**src/rtl/cell_scan_ctrl.sv**
```systemverilog
// ---------------------------------------------------------------------------
// cell_scan_ctrl
//
// Purpose:
//   Holds DEPTH cell slots. A scan request walks the slots in order, one per
//   clock. Each slot's fields and the request handle go to an external
//   combinational enRange evaluator. The block counts the slots the evaluator
//   reports as hits and keeps the index and value of the first hit. The
//   result is returned through a valid/ready response handshake.
//
// Configuration:
//   SCAN_EARLY_EXIT_EN - when defined, a scan stops on the first hit. In that
//                        build rsp_count is 0 or 1 and the response arrives
//                        (hit index + 1) edges after acceptance. Without the
//                        macro, every slot is always scanned and every hit is
//                        counted.
//
// Ports:
//   clk, rst_n         clock; asynchronous active-low reset
//   wr_en, wr_addr,    cell write. It is taken only while the controller is
//   wr_cell            idle. wr_cell = {eltDef, isMetadata, metadata, low,
//                      high, rsvd}.
//   req_valid/ready,   scan request handshake and handle to match
//   req_handle
//   op_*               slot fields and latched handle to the evaluator.
//                      These are zero outside a scan.
//   op_resultBool,     evaluator hit flag and value, same cycle
//   op_resultValue
//   rsp_valid/ready    response handshake
//   rsp_hit, rsp_count,
//   rsp_index, rsp_value
//                      scan result, held stable while rsp_valid is high
// ---------------------------------------------------------------------------
module cell_scan_ctrl #(
  parameter int DEPTH = 8,
  parameter int AW    = 3
) (
  input  logic          clk,
  input  logic          rst_n,
  input  logic          wr_en,
  input  logic [AW-1:0] wr_addr,
  input  logic [33:0]   wr_cell,
  input  logic          req_valid,
  output logic          req_ready,
  input  logic [7:0]    req_handle,
  output logic          op_eltDef,
  output logic          op_isMetadata,
  output logic [7:0]    op_handle,
  output logic [7:0]    op_metadata,
  output logic [7:0]    op_low,
  output logic [7:0]    op_high,
  input  logic          op_resultBool,
  input  logic [7:0]    op_resultValue,
  output logic          rsp_valid,
  input  logic          rsp_ready,
  output logic          rsp_hit,
  output logic [AW:0]   rsp_count,
  output logic [AW-1:0] rsp_index,
  output logic [7:0]    rsp_value
);

  typedef enum logic [1:0] {
    IDLE = 2'd0,
    SCAN = 2'd1,
    DONE = 2'd2
  } state_t;

  state_t        state_reg, state_next;
  logic [AW-1:0] idx_reg, idx_next;
  logic [AW:0]   count_reg, count_next;
  logic          hit_reg, hit_next;
  logic [AW-1:0] index_reg, index_next;
  logic [7:0]    value_reg, value_next;
  logic [7:0]    handle_reg, handle_next;

  // Cell storage. eltDef has a reset so that stale slots never look defined.
  // The remaining fields carry no reset because they do not matter while
  // eltDef is 0.
  logic [DEPTH-1:0] elt_def_reg;
  logic             is_meta_reg [DEPTH];
  logic [7:0]       meta_reg    [DEPTH];
  logic [7:0]       low_reg     [DEPTH];
  logic [7:0]       high_reg    [DEPTH];

  logic       wr_fire;
  logic       scan_active;
  logic       last_slot;
  logic [7:0] rsvd_unused;

  // The rsvd byte of a cell is not stored.
  assign rsvd_unused = wr_cell[7:0];

  assign wr_fire     = wr_en && (state_reg == IDLE);
  assign scan_active = (state_reg == SCAN);
  assign last_slot   = (idx_reg == AW'(DEPTH - 1));

  generate
    for (genvar gi = 0; gi < DEPTH; gi++) begin : g_cell
      always_ff @(posedge clk or negedge rst_n) begin
        if (!rst_n) begin
          elt_def_reg[gi] <= 1'b0;
        end else if (wr_fire && (wr_addr == AW'(gi))) begin
          elt_def_reg[gi] <= wr_cell[33];
        end
      end

      always_ff @(posedge clk) begin
        if (wr_fire && (wr_addr == AW'(gi))) begin
          is_meta_reg[gi] <= wr_cell[32];
          meta_reg[gi]    <= wr_cell[31:24];
          low_reg[gi]     <= wr_cell[23:16];
          high_reg[gi]    <= wr_cell[15:8];
        end
      end
    end
  endgenerate

  // The evaluator path is combinational. A write and an acceptance on the
  // same edge land the cell before the first SCAN cycle reads it.
  assign op_eltDef     = scan_active ? elt_def_reg[idx_reg] : 1'b0;
  assign op_isMetadata = scan_active ? is_meta_reg[idx_reg] : 1'b0;
  assign op_handle     = scan_active ? handle_reg           : 8'h00;
  assign op_metadata   = scan_active ? meta_reg[idx_reg]    : 8'h00;
  assign op_low        = scan_active ? low_reg[idx_reg]     : 8'h00;
  assign op_high       = scan_active ? high_reg[idx_reg]    : 8'h00;

  assign req_ready = (state_reg == IDLE);
  assign rsp_valid = (state_reg == DONE);
  assign rsp_hit   = hit_reg;
  assign rsp_count = count_reg;
  assign rsp_index = index_reg;
  assign rsp_value = value_reg;

  always_comb begin
    state_next  = state_reg;
    idx_next    = idx_reg;
    count_next  = count_reg;
    hit_next    = hit_reg;
    index_next  = index_reg;
    value_next  = value_reg;
    handle_next = handle_reg;

    case (state_reg)
      IDLE: begin
        if (req_valid) begin
          handle_next = req_handle;
          idx_next    = '0;
          count_next  = '0;
          hit_next    = 1'b0;
          index_next  = '0;
          value_next  = 8'h00;
          state_next  = SCAN;
        end
      end

      SCAN: begin
        if (op_resultBool) begin
          count_next = count_reg + 1'b1;
          // Only the first hit of a scan is reported as index/value.
          if (!hit_reg) begin
            hit_next   = 1'b1;
            index_next = idx_reg;
            value_next = op_resultValue;
          end
        end
        // idx stops at the last slot instead of wrapping.
        if (last_slot) begin
          state_next = DONE;
        end else begin
          idx_next = idx_reg + 1'b1;
        end
`ifdef SCAN_EARLY_EXIT_EN
        if (op_resultBool) begin
          state_next = DONE;
        end
`endif
      end

      DONE: begin
        if (rsp_ready) begin
          state_next = IDLE;
        end
      end

      default: begin
        state_next = IDLE;
      end
    endcase
  end

  always_ff @(posedge clk or negedge rst_n) begin
    if (!rst_n) begin
      state_reg  <= IDLE;
      idx_reg    <= '0;
      count_reg  <= '0;
      hit_reg    <= 1'b0;
      index_reg  <= '0;
      value_reg  <= 8'h00;
      handle_reg <= 8'h00;
    end else begin
      state_reg  <= state_next;
      idx_reg    <= idx_next;
      count_reg  <= count_next;
      hit_reg    <= hit_next;
      index_reg  <= index_next;
      value_reg  <= value_next;
      handle_reg <= handle_next;
    end
  end

endmodule
```
**config.mk**
```make
export PLATFORM = ihp-sg13g2
export DESIGN_NAME = cell_scan_ctrl
export DESIGN_NICKNAME = d
export VERILOG_FILES = /design/src/rtl/cell_scan_ctrl.sv
export SDC_FILE = /design/constraint.sdc
export NUM_CORES = 1
export LEC_CHECK = 0
export BUFFER_PORTS_ARGS = -buffer_cell sg13g2_buf_4
export CORE_UTILIZATION = 30
export DETAILED_ROUTE_END_ITERATION = 16
export HOLD_SLACK_MARGIN = 0.06
export PLACE_DENSITY_LB_ADDON = 0.3
export SLEW_MARGIN = 20
export SYNTH_ARGS = -nofsm -noshare
export SYNTH_HDL_FRONTEND = slang
export SYNTH_SLANG_ARGS = --single-unit
```
**constraint.sdc**
```tcl
create_clock -name clk -period 1.4 [get_ports clk]
set_clock_uncertainty 0.15 [all_clocks]
set_input_delay 0.14 -clock clk [delete_from_list [all_inputs] [get_ports clk]]
set_output_delay 0.14 -clock clk [all_outputs]
set_load 0.005 [all_outputs]
```
# Yosys cells after proc, flatten, opt, wreduce, memory -nomap -nowiden
# Memory sizes are Yosys's and may differ from the RTL's.
# Cells that the tools add are included.
dict set report op_classes {
  n_addsub 2
  order_cmp 1
  eq_ne 16
  muxes 128
  reduce_logical 45
}
# cell n
set op_table {}
lappend op_table {{$mux 8} 28}
lappend op_table {{$reduce_or 8->1} 21}
lappend op_table {{$mux 3} 32}
lappend op_table {{$mux 1} 56}
lappend op_table {{$pmux 8 s2} 1}
lappend op_table {{$eq 3x3->1 const B} 5}
lappend op_table {{$pmux 3 s2} 2}
lappend op_table {{$logic_and 1x1->1} 9}
lappend op_table {{$reduce_and 3->1} 3}
lappend op_table {{$mux 4} 2}
lappend op_table {{$ne 2x2->1 const B} 4}
lappend op_table {{$pmux 4 s2} 1}
lappend op_table {{$reduce_or 1->1} 7}
lappend op_table {{$eq 3x2->1 const B} 2}
lappend op_table {{$mux 2} 3}
lappend op_table {{$pmux 2 s3} 1}
lappend op_table {{$add 4x1->4 const B} 1}
lappend op_table {{$lt 3x4->1 const B} 1}
lappend op_table {{$ne 2x1->1 const B} 2}
lappend op_table {{$reduce_and 4->1} 1}
lappend op_table {{$add 3x1->3 const B} 1}
lappend op_table {{$bmux 1 s3} 1}
lappend op_table {{$eq 3x1->1 const B} 1}
lappend op_table {{$logic_not 3->1} 1}
lappend op_table {{other kinds (6)} 6}
dict set report totals {
  regBits 37
  ramBits 200
  input_bits 59
  word_cells 211
  memories 4
}
# memory depth width rd rd_clocked_by_memory_dff wr line
set memory_table {}
lappend memory_table {high_reg 8 8 1 0 1 83} ;# logic [7:0] high_reg [DEPTH];
lappend memory_table {low_reg 8 8 1 0 1 82} ;# logic [7:0] low_reg [DEPTH];
lappend memory_table {meta_reg 8 8 1 0 1 81} ;# logic [7:0] meta_reg [DEPTH];
lappend memory_table {is_meta_reg 8 1 1 0 1 80} ;# logic is_meta_reg [DEPTH];

# Logic depth before layout (Yosys ltp)
# Gate-level depths: netlist of the first run.
dict set report logic_depth {
  depth_word 13
  depth_mapped 7
  ltp_nobuf 4
}

# Worst setup path after synthesis of the first run
# No wires, ideal clock.
dict set report synth_timing {
  path_type {reg-to-reg}
  from {register state_reg[0]}
  to {register elt_def_reg[6]}
  setup_time_ps 122
  arrival_time_ps 959
  required_ps 1128
  path_slack_ps 169
  stages_incl_launch_ff 8
  cell_sequence {dfrbpq_1 > buf_8 > nor2_2 > nand2_1 > nor3_1 > buf_4 > buf_8 > mux2_1}
}
dict set report synth_via {
  elab_chain_cells 3
}
# item line
set synth_lines {}
lappend synth_lines {{start: declaration} 68} ;# state_t state_reg, state_next;
lappend synth_lines {{start signal: assignment} 201} ;# state_reg <= state_next;
lappend synth_lines {{$logic_not 2->1} -}
lappend synth_lines {{via req_ready} 44} ;# output logic req_ready,
lappend synth_lines {{$logic_and 1x1->1} 93} ;# assign wr_fire = wr_en && (state_reg == IDLE);
lappend synth_lines {{$logic_and 1x1->1} 102} ;# end else if (wr_fire && (wr_addr == AW'(gi))) begin
lappend synth_lines {{end signal: indexed assignment} 103} ;# elt_def_reg[gi] <= wr_cell[33];
lappend synth_lines {{end: declaration} 79} ;# logic [DEPTH-1:0] elt_def_reg;
# The timed path passes the listed nets, and every way through them passes these cells.
# A chain may end at the register's enable or synchronous reset.

# Worst setup path in the final report of the first run
dict set report layout_timing {
  from {register idx_reg[0]}
  to {output port op_eltDef}
}
dict set report layout_via {
  elab_chain_cells 3
}
# item line
set layout_lines {}
lappend layout_lines {{start: declaration} 69} ;# logic [AW-1:0] idx_reg, idx_next;
lappend layout_lines {{start signal: assignment} 202} ;# idx_reg <= idx_next;
lappend layout_lines {{$bmux 1 s3} 120} ;# assign op_eltDef = scan_active ? elt_def_reg[idx_reg] : 1'b0;
lappend layout_lines {{$mux 1 (not written as such)} 120}
lappend layout_lines {{$mux 1} 120}
lappend layout_lines {{end: declaration} 46} ;# output logic op_eltDef,
# No other way between the ends. The select of a mux whose other input is x is not followed.

==> results of run 1 <==
## metrics by stage
step	area [sq um]	power (W)	hold slack, ns	setup WS (ns)	utilization
2_1_floorplan	21900	0.0199	0.0870	0.169	-
3_3_place_gp	23900	0.0234	0.142	-0.0190	0.356
3_5_place_dp	23900	0.0236	0.143	-0.0534	0.356
4_1_cts	27000	0.0305	0.0810	-0.167	0.402
5_1_grt	27300	0.0320	0.0801	-0.227	0.406
6_report	27300	0.0304	0.109	-0.108	0.406
## how the worst max path moves through the flow
stage	end	slack, ns	from	cells after the start
final	op_eltDef	-0.11	idx_reg[0]	7
after global routing	op_low[6]	-0.23	idx_reg[2]	7
after CTS	op_low[0]	-0.17	idx_reg[0]	7
after detailed placement	op_low[6]	-0.05	state_reg[0]	6
after global placement	op_low[6]	-0.02	state_reg[0]	6
after floorplan	elt_def_reg[6]	0.17	state_reg[0]	7
## Yosys cell counts, drive strengths merged, types with 2 or more instances
cell / number / area, sq um
dfrbpq: 237 / 11600
nand3b: 4 / 50.8
nand4: 2 / 21.8
nand3: 41 / 372
nor3: 30 / 272
inv: 15 / 81.6
and2: 10 / 90.7
mux2: 296 / 5370
buf: 92 / 1070
nand2b: 33 / 305
a21oi: 9 / 81.6
nand2: 35 / 254
nor2: 32 / 236
o21ai: 67 / 608
nor2b: 2 / 18.1
## routing by layer
layer   part of all wire  routed length, microns  GRT usage  vias up
Metal4             0.011                     433          0        0
Metal3              0.44                   17400     0.0955       39
Metal2              0.54                   21300      0.141     3299
Metal5                 0                       0          0        -
Metal1                 -                       -          -     4029
## kinds of logic after synthesis
| logic type | count (synthesis) | share of synthesized area |
|---|---|---|
| multiplexers | 296 | 0.262 |
| AO/OA/AOI/OAI | 78 | 0.0348 |
| other | 1 | 0.000354 |
| flip-flops | 237 | 0.566 |
| AND/OR/NAND/NOR | 190 | 0.0795 |
| XOR/XNOR | 1 | 0.000708 |
| buffers and inverters | 107 | 0.0562 |
## area by class of cell
type | instances | area, sq um
multi-input cells | 565 | 7960
tie cells | 200 | 1450
repair buffers | 287 | 4460
inverters | 15 | 81.6
fillers | 4002 | 39900
clock buffers | 42 | 1690
flip-flops and latches | 237 | 11600
## power groups by stage
stage	Sequential, W	Combinational, W	Clock (W)
6_report	0.0149	0.00967	0.00587
5_1_grt	0.0152	0.0106	0.00622
4_1_cts	0.0149	0.00964	0.00597
3_3_place_gp	0.0149	0.00855	0
3_5_place_dp	0.0150	0.00858	0
2_1_floorplan	0.0145	0.00535	0
## critical path: stages (launching register included)
cell and delay [ns]:
dfrbpq_2 0.20, buf_8 0.10, buf_8 0.09, buf_2 0.08, mux2_1 0.13, o21ai_1 0.09
nor3_2 0.12, buf_4 0.12
## repair_timing
action,CTS,global route
pin swaps,34,25
hold buffers,47,0
hold endpoints to repair,239,0
setup endpoints to repair,34,95
gates resized for setup,80,28
gates cloned,0,0
setup buffers,7,10
==> impl_metrics.py, run 1 <==
metrics = {
    "status": {
        "status": "finished with violations",
        "violations": "negative setup slack",
    },
    "place": {
        "dp_cells": 1242,
        "place_congestion": 0.484,
        "hpwl_microns": 28200,
        "portBuffers": 102,
    },
    "worst_setup_path": {
        "r2r_start": "state_reg[0]",
        "crit_path_start_kind": "flop",
        "r2r-end": "low_reg[7][0]",
        "cp.arrival_ns": 1.22,
        "critPathRequiredTime_ns": 1.11,
        "cp_max_fo": 8,
        "crit_type": "reg -> out",
        "cp-end-kind": "primary output",
        "rrSetupSlack_ns": 0.08,
        "reg2regPathDepth": 7,
    },
    "sta": {
        "hold_viol_final": 0,
        "worst_pin_slew_ns": 0.241,
        "relSlewSlack": 0.904,
        "finalSetupTns_ns": -2.04,
        "drv_fanout": 0,
        "finalWorstSetupSlack_ns": -0.108,
        "fin_crit_ns": 1.51,
        "setup_viol": 26,
        "drv_slew": 0,
        "post-route-period-util": 1.08,
        "rsz0062_at_grt": "true",
        "clock.fmax_mhz": 663,
    },
    "pwr": {
        "clockPowerShare": 0.193,
        "internal_power_w": 0.0236,
        "p_switching_w": 0.00680,
        "switching_share": 0.223,
        "p_per_area_nw_per_um2": 1120,
        "cellLeakagePower_nw": 2710,
        "ir_worst_vdd_v": 0.0130,
        "power_frac_seq": 0.489,
        "combPwrFrac": 0.318,
    },
    "hold_path": {
        "worstHoldPathType": "in -> reg",
        "min-delay-start": "wr_en",
        "min_to": "high_reg[7][7]",
        "holdPathStages": 4,
    },
    "yosys": {
        "ys_seq_area_frac": 0.566,
        "netlist_area_sq_um": 20500,
        "synth_ff_type": "dfrbpq_1",
        "yosysUniqueCellTypes": 26,
        "ys_warn_count": 1,
        "synth_cells": 910,
        "syn_avg_cell_area_sq_um": 22.5,
        "ys_ff_latch": 237,
    },
    "global_routing": {
        "antenna_found_initial": 0,
        "grt_usage": 0.0580,
        "gr-total-overflow": 0,
        "grt_pass1_vias": 8199,
        "grt_first_pass_wirelength_microns": 59500,
        "grt_max_degree": 9,
    },
    "floorplan": {
        "nWellTaps": 0,
        "die_h_microns": 296,
        "die_x_microns": 296,
        "start_util": 0.305,
        "num_rows": 68,
        "core-area_sq_um": 67100,
        "die-area_sq_um": 87800,
        "ios": 111,
    },
    "drt": {
        "drcViolationCount": 0,
        "dr.pass1.iters": 4,
        "drt_iter0_drc": 182,
        "totalWireLength_microns": 39100,
        "wl_per_cell_microns": 29.0,
        "dr_total_vias": 7367,
        "antenna_left": 0,
        "vias_per_cell": 5.47,
    },
    "finish": {
        "syn_to_final_growth_pct": 33.0,
        "finalNetCount": 1404,
        "final_cell_mix": "mux2_1, dfrbpq_1, tiehi, buf_4, o21ai_1",
        "drive_gt1_frac": 0.210,
        "final_common_cell": "mux2_1",
        "fin_cells": 1346,
        "diodes": 0,
    },
    "job": {
        "maxCapViolations": 0,
    },
    "clock_tree": {
        "cts_root_buf": "buf_8",
        "cts_tree": "built",
        "clkTransAtPathRegs_ns": 0.03,
        "numCtsBuffers": 39,
        "clock_latency_ns": 0.29,
        "clock-sinks": 237,
        "clock_path_buffers": 3,
        "htreeDepth": 3,
    },
}
No activity file was read; power rests on OpenSTA's default activity.
==> run 2: changes to the inputs <==
--- a/config.mk
+++ b/config.mk
@@ -6,6 +6,7 @@
 export NUM_CORES = 1
 export LEC_CHECK = 0
 export BUFFER_PORTS_ARGS = -buffer_cell sg13g2_buf_4
+export CORE_ASPECT_RATIO = 0.6
 export CORE_UTILIZATION = 30
 export DETAILED_ROUTE_END_ITERATION = 16
 export HOLD_SLACK_MARGIN = 0.06
==> impl_metrics.py, run 2 (same netlist as run 1, synthesis figures left out) <==
metrics = {
    "drt": {
        "drt_iter0_drc": 229,
        "dr_total_vias": 7490,
        "antenna_left": 0,
        "wl_metal4_microns": 159,
        "highest_layer": "Metal4",
        "wl_metal2_microns": 20900,
        "wl_metal3_microns": 19300,
        "drcViolationCount": 0,
        "totalWireLength_microns": 40400,
        "wl_per_cell_microns": 29.1,
        "dr.pass1.iters": 4,
        "vias_per_cell": 5.41,
    },
    "clock_tree": {
        "clock-sinks": 237,
        "cts_tree": "built",
        "clkTransAtPathRegs_ns": 0.02,
        "htreeDepth": 3,
        "clock_path_buffers": 3,
        "clock_latency_ns": 0.27,
        "numCtsBuffers": 39,
        "cts_root_buf": "buf_16",
    },
    "global_routing": {
        "grt_usage": 0.0598,
        "gr-total-overflow": 0,
        "antenna_found_initial": 0,
        "grt_max_degree": 9,
        "grt_pass1_vias": 8554,
        "grt_first_pass_wirelength_microns": 60800,
    },
    "finish": {
        "syn_to_final_growth_pct": 38.3,
        "diodes": 0,
        "drive_gt1_frac": 0.214,
        "finalNetCount": 1443,
        "stdcell_area_sq_um": 28400,
        "final_common_cell": "mux2_1",
        "final_cell_mix": "mux2_1, dfrbpq_1, tiehi, buf_4, buf_1",
    },
    "worst_setup_path": {
        "cp_num_buf_inv": 5,
        "cp_max_fo": 8,
        "crit_type": "reg -> out",
        "crit_chain": "buf_4, buf_16, buf_16, buf_1, mux2_1, o21ai_1, nor3_2, buf_4",
        "reg2regPathDepth": 7,
        "crit_family": "buffers and inverters",
        "crit_path_start_kind": "flop",
        "critPathMaxStageDelay_ns": 0.21,
        "worstSetupPathDepth": 8,
        "cp.arrival_ns": 1.26,
        "cp-end-kind": "primary output",
        "cp_slowest_cell": "dfrbpq_2",
        "critPathRequiredTime_ns": 1.11,
    },
    "pwr": {
        "cellLeakagePower_nw": 2700,
        "p_per_area_nw_per_um2": 1130,
        "ir_worst_vdd_v": 0.0123,
    },
    "sta": {
        "setup_viol": 26,
        "drv_fanout": 0,
        "relSlewSlack": 0.902,
        "worst_pin_slew_ns": 0.246,
        "clock.fmax_mhz": 645,
        "rsz0062_at_grt": "true",
        "drv_slew": 0,
        "fin_crit_ns": 1.55,
        "post-route-period-util": 1.11,
        "finalWorstSetupSlack_ns": -0.150,
        "hold_viol_final": 0,
        "finalSetupTns_ns": -2.57,
    },
    "floorplan": {
        "num_rows": 53,
        "start_util": 0.304,
        "ios": 111,
        "die_x_microns": 372,
        "die-area_sq_um": 88400,
        "core-area_sq_um": 67500,
        "die_h_microns": 237,
        "nWellTaps": 0,
    },
    "hold_path": {
        "worstHoldPathType": "in -> reg",
        "holdPathStages": 4,
    },
    "place": {
        "place_congestion": 0.464,
        "portBuffers": 102,
        "hpwl_microns": 28800,
        "placed_area_sq_um": 24100,
    },
    "job": {
        "maxCapViolations": 0,
    },
    "status": {
        "violations": "negative setup slack",
        "status": "finished with violations",
    },
}
[run 2: cell count changes in the layout (fill, tap and decap cells not counted), sizes merged]
cell  previous run  this run
buf            282       321
[run 2: report_power, final]
group	internal (W)	switching [W]
clock network	0.00431	0.00215
registers	0.0138	0.00112
logic	0.00679	0.00387
total	0.0249	0.00714
[run 2: final timing paths]
path / startpoint / endpoint / slack [ns]
max: idx_reg[0] / op_metadata[2] / -0.15
min: wr_en / high_reg[7][5] / 0.13
max reg2reg: state_reg[0] / meta_reg[0][1] / 0.05
min reg2reg: rsp_value[5] / rsp_value[5] / 0.15
max in group asynchronous: rst_n / elt_def_reg[1] / 0.45
min in group asynchronous: rst_n / state_reg[1] / 0.32
[run 2: timing repair]
item,CTS,global route
pin swaps,30,53
resized for setup,84,63
hold endpoints to repair,241,1
endpoints found under the setup margin,32,144
hold buffers,46,1
setup buffers,19,33
[run 2: cell type report]
type	count	area [sq um]
multi-input combinational	565	7980
inverter	15	81.6
fill	3922	39200
timing repair buffer	326	5340
clock buffer	42	1880
sequential	237	11600
tie	200	1450
[run 2: tightest hold or removal path: stages]
cell and delay (ns):
buf_4 0.06, nand4_1 0.06, buf_4 0.12, mux2_1 0.10
[run 2: routing by layer]
metal	global-route usage	vias to the layer above
Metal1	-	4096
Metal2	0.132	3375
Metal3	0.109	19
Metal4	0.000536	0
Metal5	0	-
[run 2: metrics by stage]
step           instances  hold slack [ns]  worst slack (ns)  power, W  utilization
6_report            1385            0.134            -0.150    0.0320        0.420
4_1_cts             1356           0.0671            -0.191    0.0315        0.408
5_1_grt             1385            0.106            -0.287    0.0336        0.420
3_3_place_gp        1248            0.143           0.00856    0.0236        0.357
3_5_place_dp        1250            0.146            -0.171    0.0237        0.357
2_1_floorplan       1109           0.0870             0.169    0.0199            -
==> run 3: changes to the inputs <==
--- a/config.mk
+++ b/config.mk
@@ -11,6 +11,7 @@
 export DETAILED_ROUTE_END_ITERATION = 16
 export HOLD_SLACK_MARGIN = 0.06
 export PLACE_DENSITY_LB_ADDON = 0.3
+export SETUP_SLACK_MARGIN = 0.2
 export SLEW_MARGIN = 20
 export SYNTH_ARGS = -nofsm -noshare
 export SYNTH_HDL_FRONTEND = slang
==> constraint.sdc (replaced) <==
create_clock -name clk -period 1.3 [get_ports clk]
set_clock_uncertainty 0.15 [all_clocks]
set_input_delay 0.13 -clock clk [delete_from_list [all_inputs] [get_ports clk]]
set_output_delay 0.13 -clock clk [all_outputs]
set_load 0.005 [all_outputs]
==> impl_metrics.py, run 3 (same netlist as run 1, synthesis figures left out) <==
metrics = {
    "global_routing": {
        "gr-total-overflow": 0,
        "grt_max_degree": 9,
        "grt_first_pass_wirelength_microns": 61100,
        "grt_pass1_vias": 8469,
        "antenna_found_initial": 0,
        "grt_usage": 0.0598,
    },
    "drt": {
        "wl_per_cell_microns": 29.3,
        "drt_iter0_drc": 285,
        "vias_per_cell": 5.44,
        "wl_metal4_microns": 133,
        "antenna_left": 0,
        "drcViolationCount": 0,
        "wl_metal2_microns": 19800,
        "dr_total_vias": 7567,
        "dr.pass1.iters": 4,
        "totalWireLength_microns": 40700,
        "wl_metal3_microns": 20800,
    },
    "clock_tree": {
        "cts_root_buf": "buf_16",
        "htreeDepth": 3,
        "clkTransAtPathRegs_ns": 0.02,
        "clock-sinks": 237,
        "clock_latency_ns": 0.26,
        "cts_tree": "built",
        "numCtsBuffers": 39,
        "clock_path_buffers": 3,
    },
    "finish": {
        "regArea_sq_um": 11600,
        "syn_to_final_growth_pct": 43.4,
        "final_cell_mix": "mux2_1, dfrbpq_1, tiehi, buf_4, buf_16",
        "diodes": 0,
        "n_fill_cell": 3864,
        "drive_gt1_frac": 0.239,
        "fin_cells": 1391,
        "finalNetCount": 1449,
        "multiInputGateArea_sq_um": 8000,
        "stdcell_area_sq_um": 29400,
        "final_common_cell": "mux2_1",
    },
    "worst_setup_path": {
        "crit_type": "reg -> out",
        "crit_start": "idx_reg[0]",
        "critPathRequiredTime_ns": 1.02,
        "crit_path_start_kind": "flop",
        "r2r_start": "state_reg[0]",
        "cp_num_buf_inv": 5,
        "cp_slowest_cell": "dfrbpq_2",
        "crit_chain": "buf_8, buf_16, buf_16, buf_16, mux2_1, o21ai_1, nor3_2, buf_4",
        "timing.critical_path.mode_cell": "buf_16",
        "cp-end-kind": "primary output",
        "cp.arrival_ns": 1.24,
        "cp_max_fo": 8,
        "critPathMaxStageDelay_ns": 0.21,
        "crit_family": "buffers and inverters",
    },
    "sta": {
        "setup_viol": 220,
        "drv_slew": 0,
        "finalWorstSetupSlack_ns": -0.215,
        "rsz0062_at_grt": "true",
        "holdWs_ns": 0.134,
        "finalSetupTns_ns": -12.20,
        "clock.fmax_mhz": 660,
        "hold_viol_final": 0,
        "post-route-period-util": 1.17,
        "drv_fanout": 0,
        "worst_pin_slew_ns": 0.232,
        "relSlewSlack": 0.908,
        "fin_crit_ns": 1.52,
    },
    "floorplan": {
        "num_rows": 53,
        "nWellTaps": 0,
        "start_util": 0.304,
        "ios": 111,
        "core-area_sq_um": 67500,
        "die-area_sq_um": 88400,
        "die_h_microns": 237,
        "die_x_microns": 372,
    },
    "pwr": {
        "cellLeakagePower_nw": 2670,
        "p_per_area_nw_per_um2": 1180,
        "ir_worst_vdd_v": 0.0146,
    },
    "hold_path": {
        "worstHoldPathType": "in -> reg",
        "min-delay-start": "wr_addr[0]",
    },
    "place": {
        "dp_slack_ns": -0.204,
        "dp_cells": 1247,
        "hpwl_microns": 29200,
        "place_congestion": 0.455,
        "placed_area_sq_um": 24300,
        "portBuffers": 102,
    },
    "status": {
        "violations": "negative setup slack",
        "status": "finished with violations",
    },
    "job": {
        "maxCapViolations": 0,
    },
}
## run 3: layout make-up
class | count | share of cell area
Clock buffer | 42 | 0.0641
Inverter | 15 | 0.00278
Multi-Input combinational cell | 565 | 0.272
Sequential cell | 237 | 0.395
Tie cell | 200 | 0.0494
Timing Repair Buffer | 332 | 0.216
## run 3: routing by layer
layer / global-route usage / part of all wire
Metal2: 0.125 / 0.49
Metal3: 0.114 / 0.51
Metal4: 0.000146 / 0.0033
Metal5: 0 / 0
## run 3: worst min-delay path, cell delays in order
cell    delay (ns)
buf_4         0.09
nor3_2        0.06
buf_8         0.10
mux2_1        0.10
## run 3: worst paths after layout
check | end | slack (ns) | depth (start not counted)
hold / removal | is_meta_reg[4] | 0.13 | 4
min in group asynchronous | idx_reg[2] | 0.34 | 2
setup / recovery | op_low[0] | -0.22 | 8
setup reg to reg | low_reg[4][7] | -0.08 | 9
hold reg to reg | rsp_value[2] | 0.15 | 2
max in group asynchronous | rsp_value[2] | 0.36 | 3
## run 3: report_power, final
| part | internal (W) | switching, W | total [W] |
|---|---|---|---|
| registers | 0.0148 | 0.00120 | 0.0160 |
| clock network | 0.00464 | 0.00228 | 0.00693 |
| logic | 0.00744 | 0.00420 | 0.0116 |
## run 3: metrics by stage
stage          total power, W   util
6_report               0.0346  0.435
5_1_grt                0.0363  0.435
4_1_cts                0.0340  0.419
3_5_place_dp           0.0258  0.361
3_3_place_gp           0.0257  0.361
2_1_floorplan          0.0215      -
## run 3: timing repair
item	CTS	global route
pin swaps	40	44
endpoints found under the setup margin	267	271
gates cloned	0	0
gates resized for setup	121	79
setup buffers	35	20
endpoints found under the hold margin	237	3
hold buffers	46	1
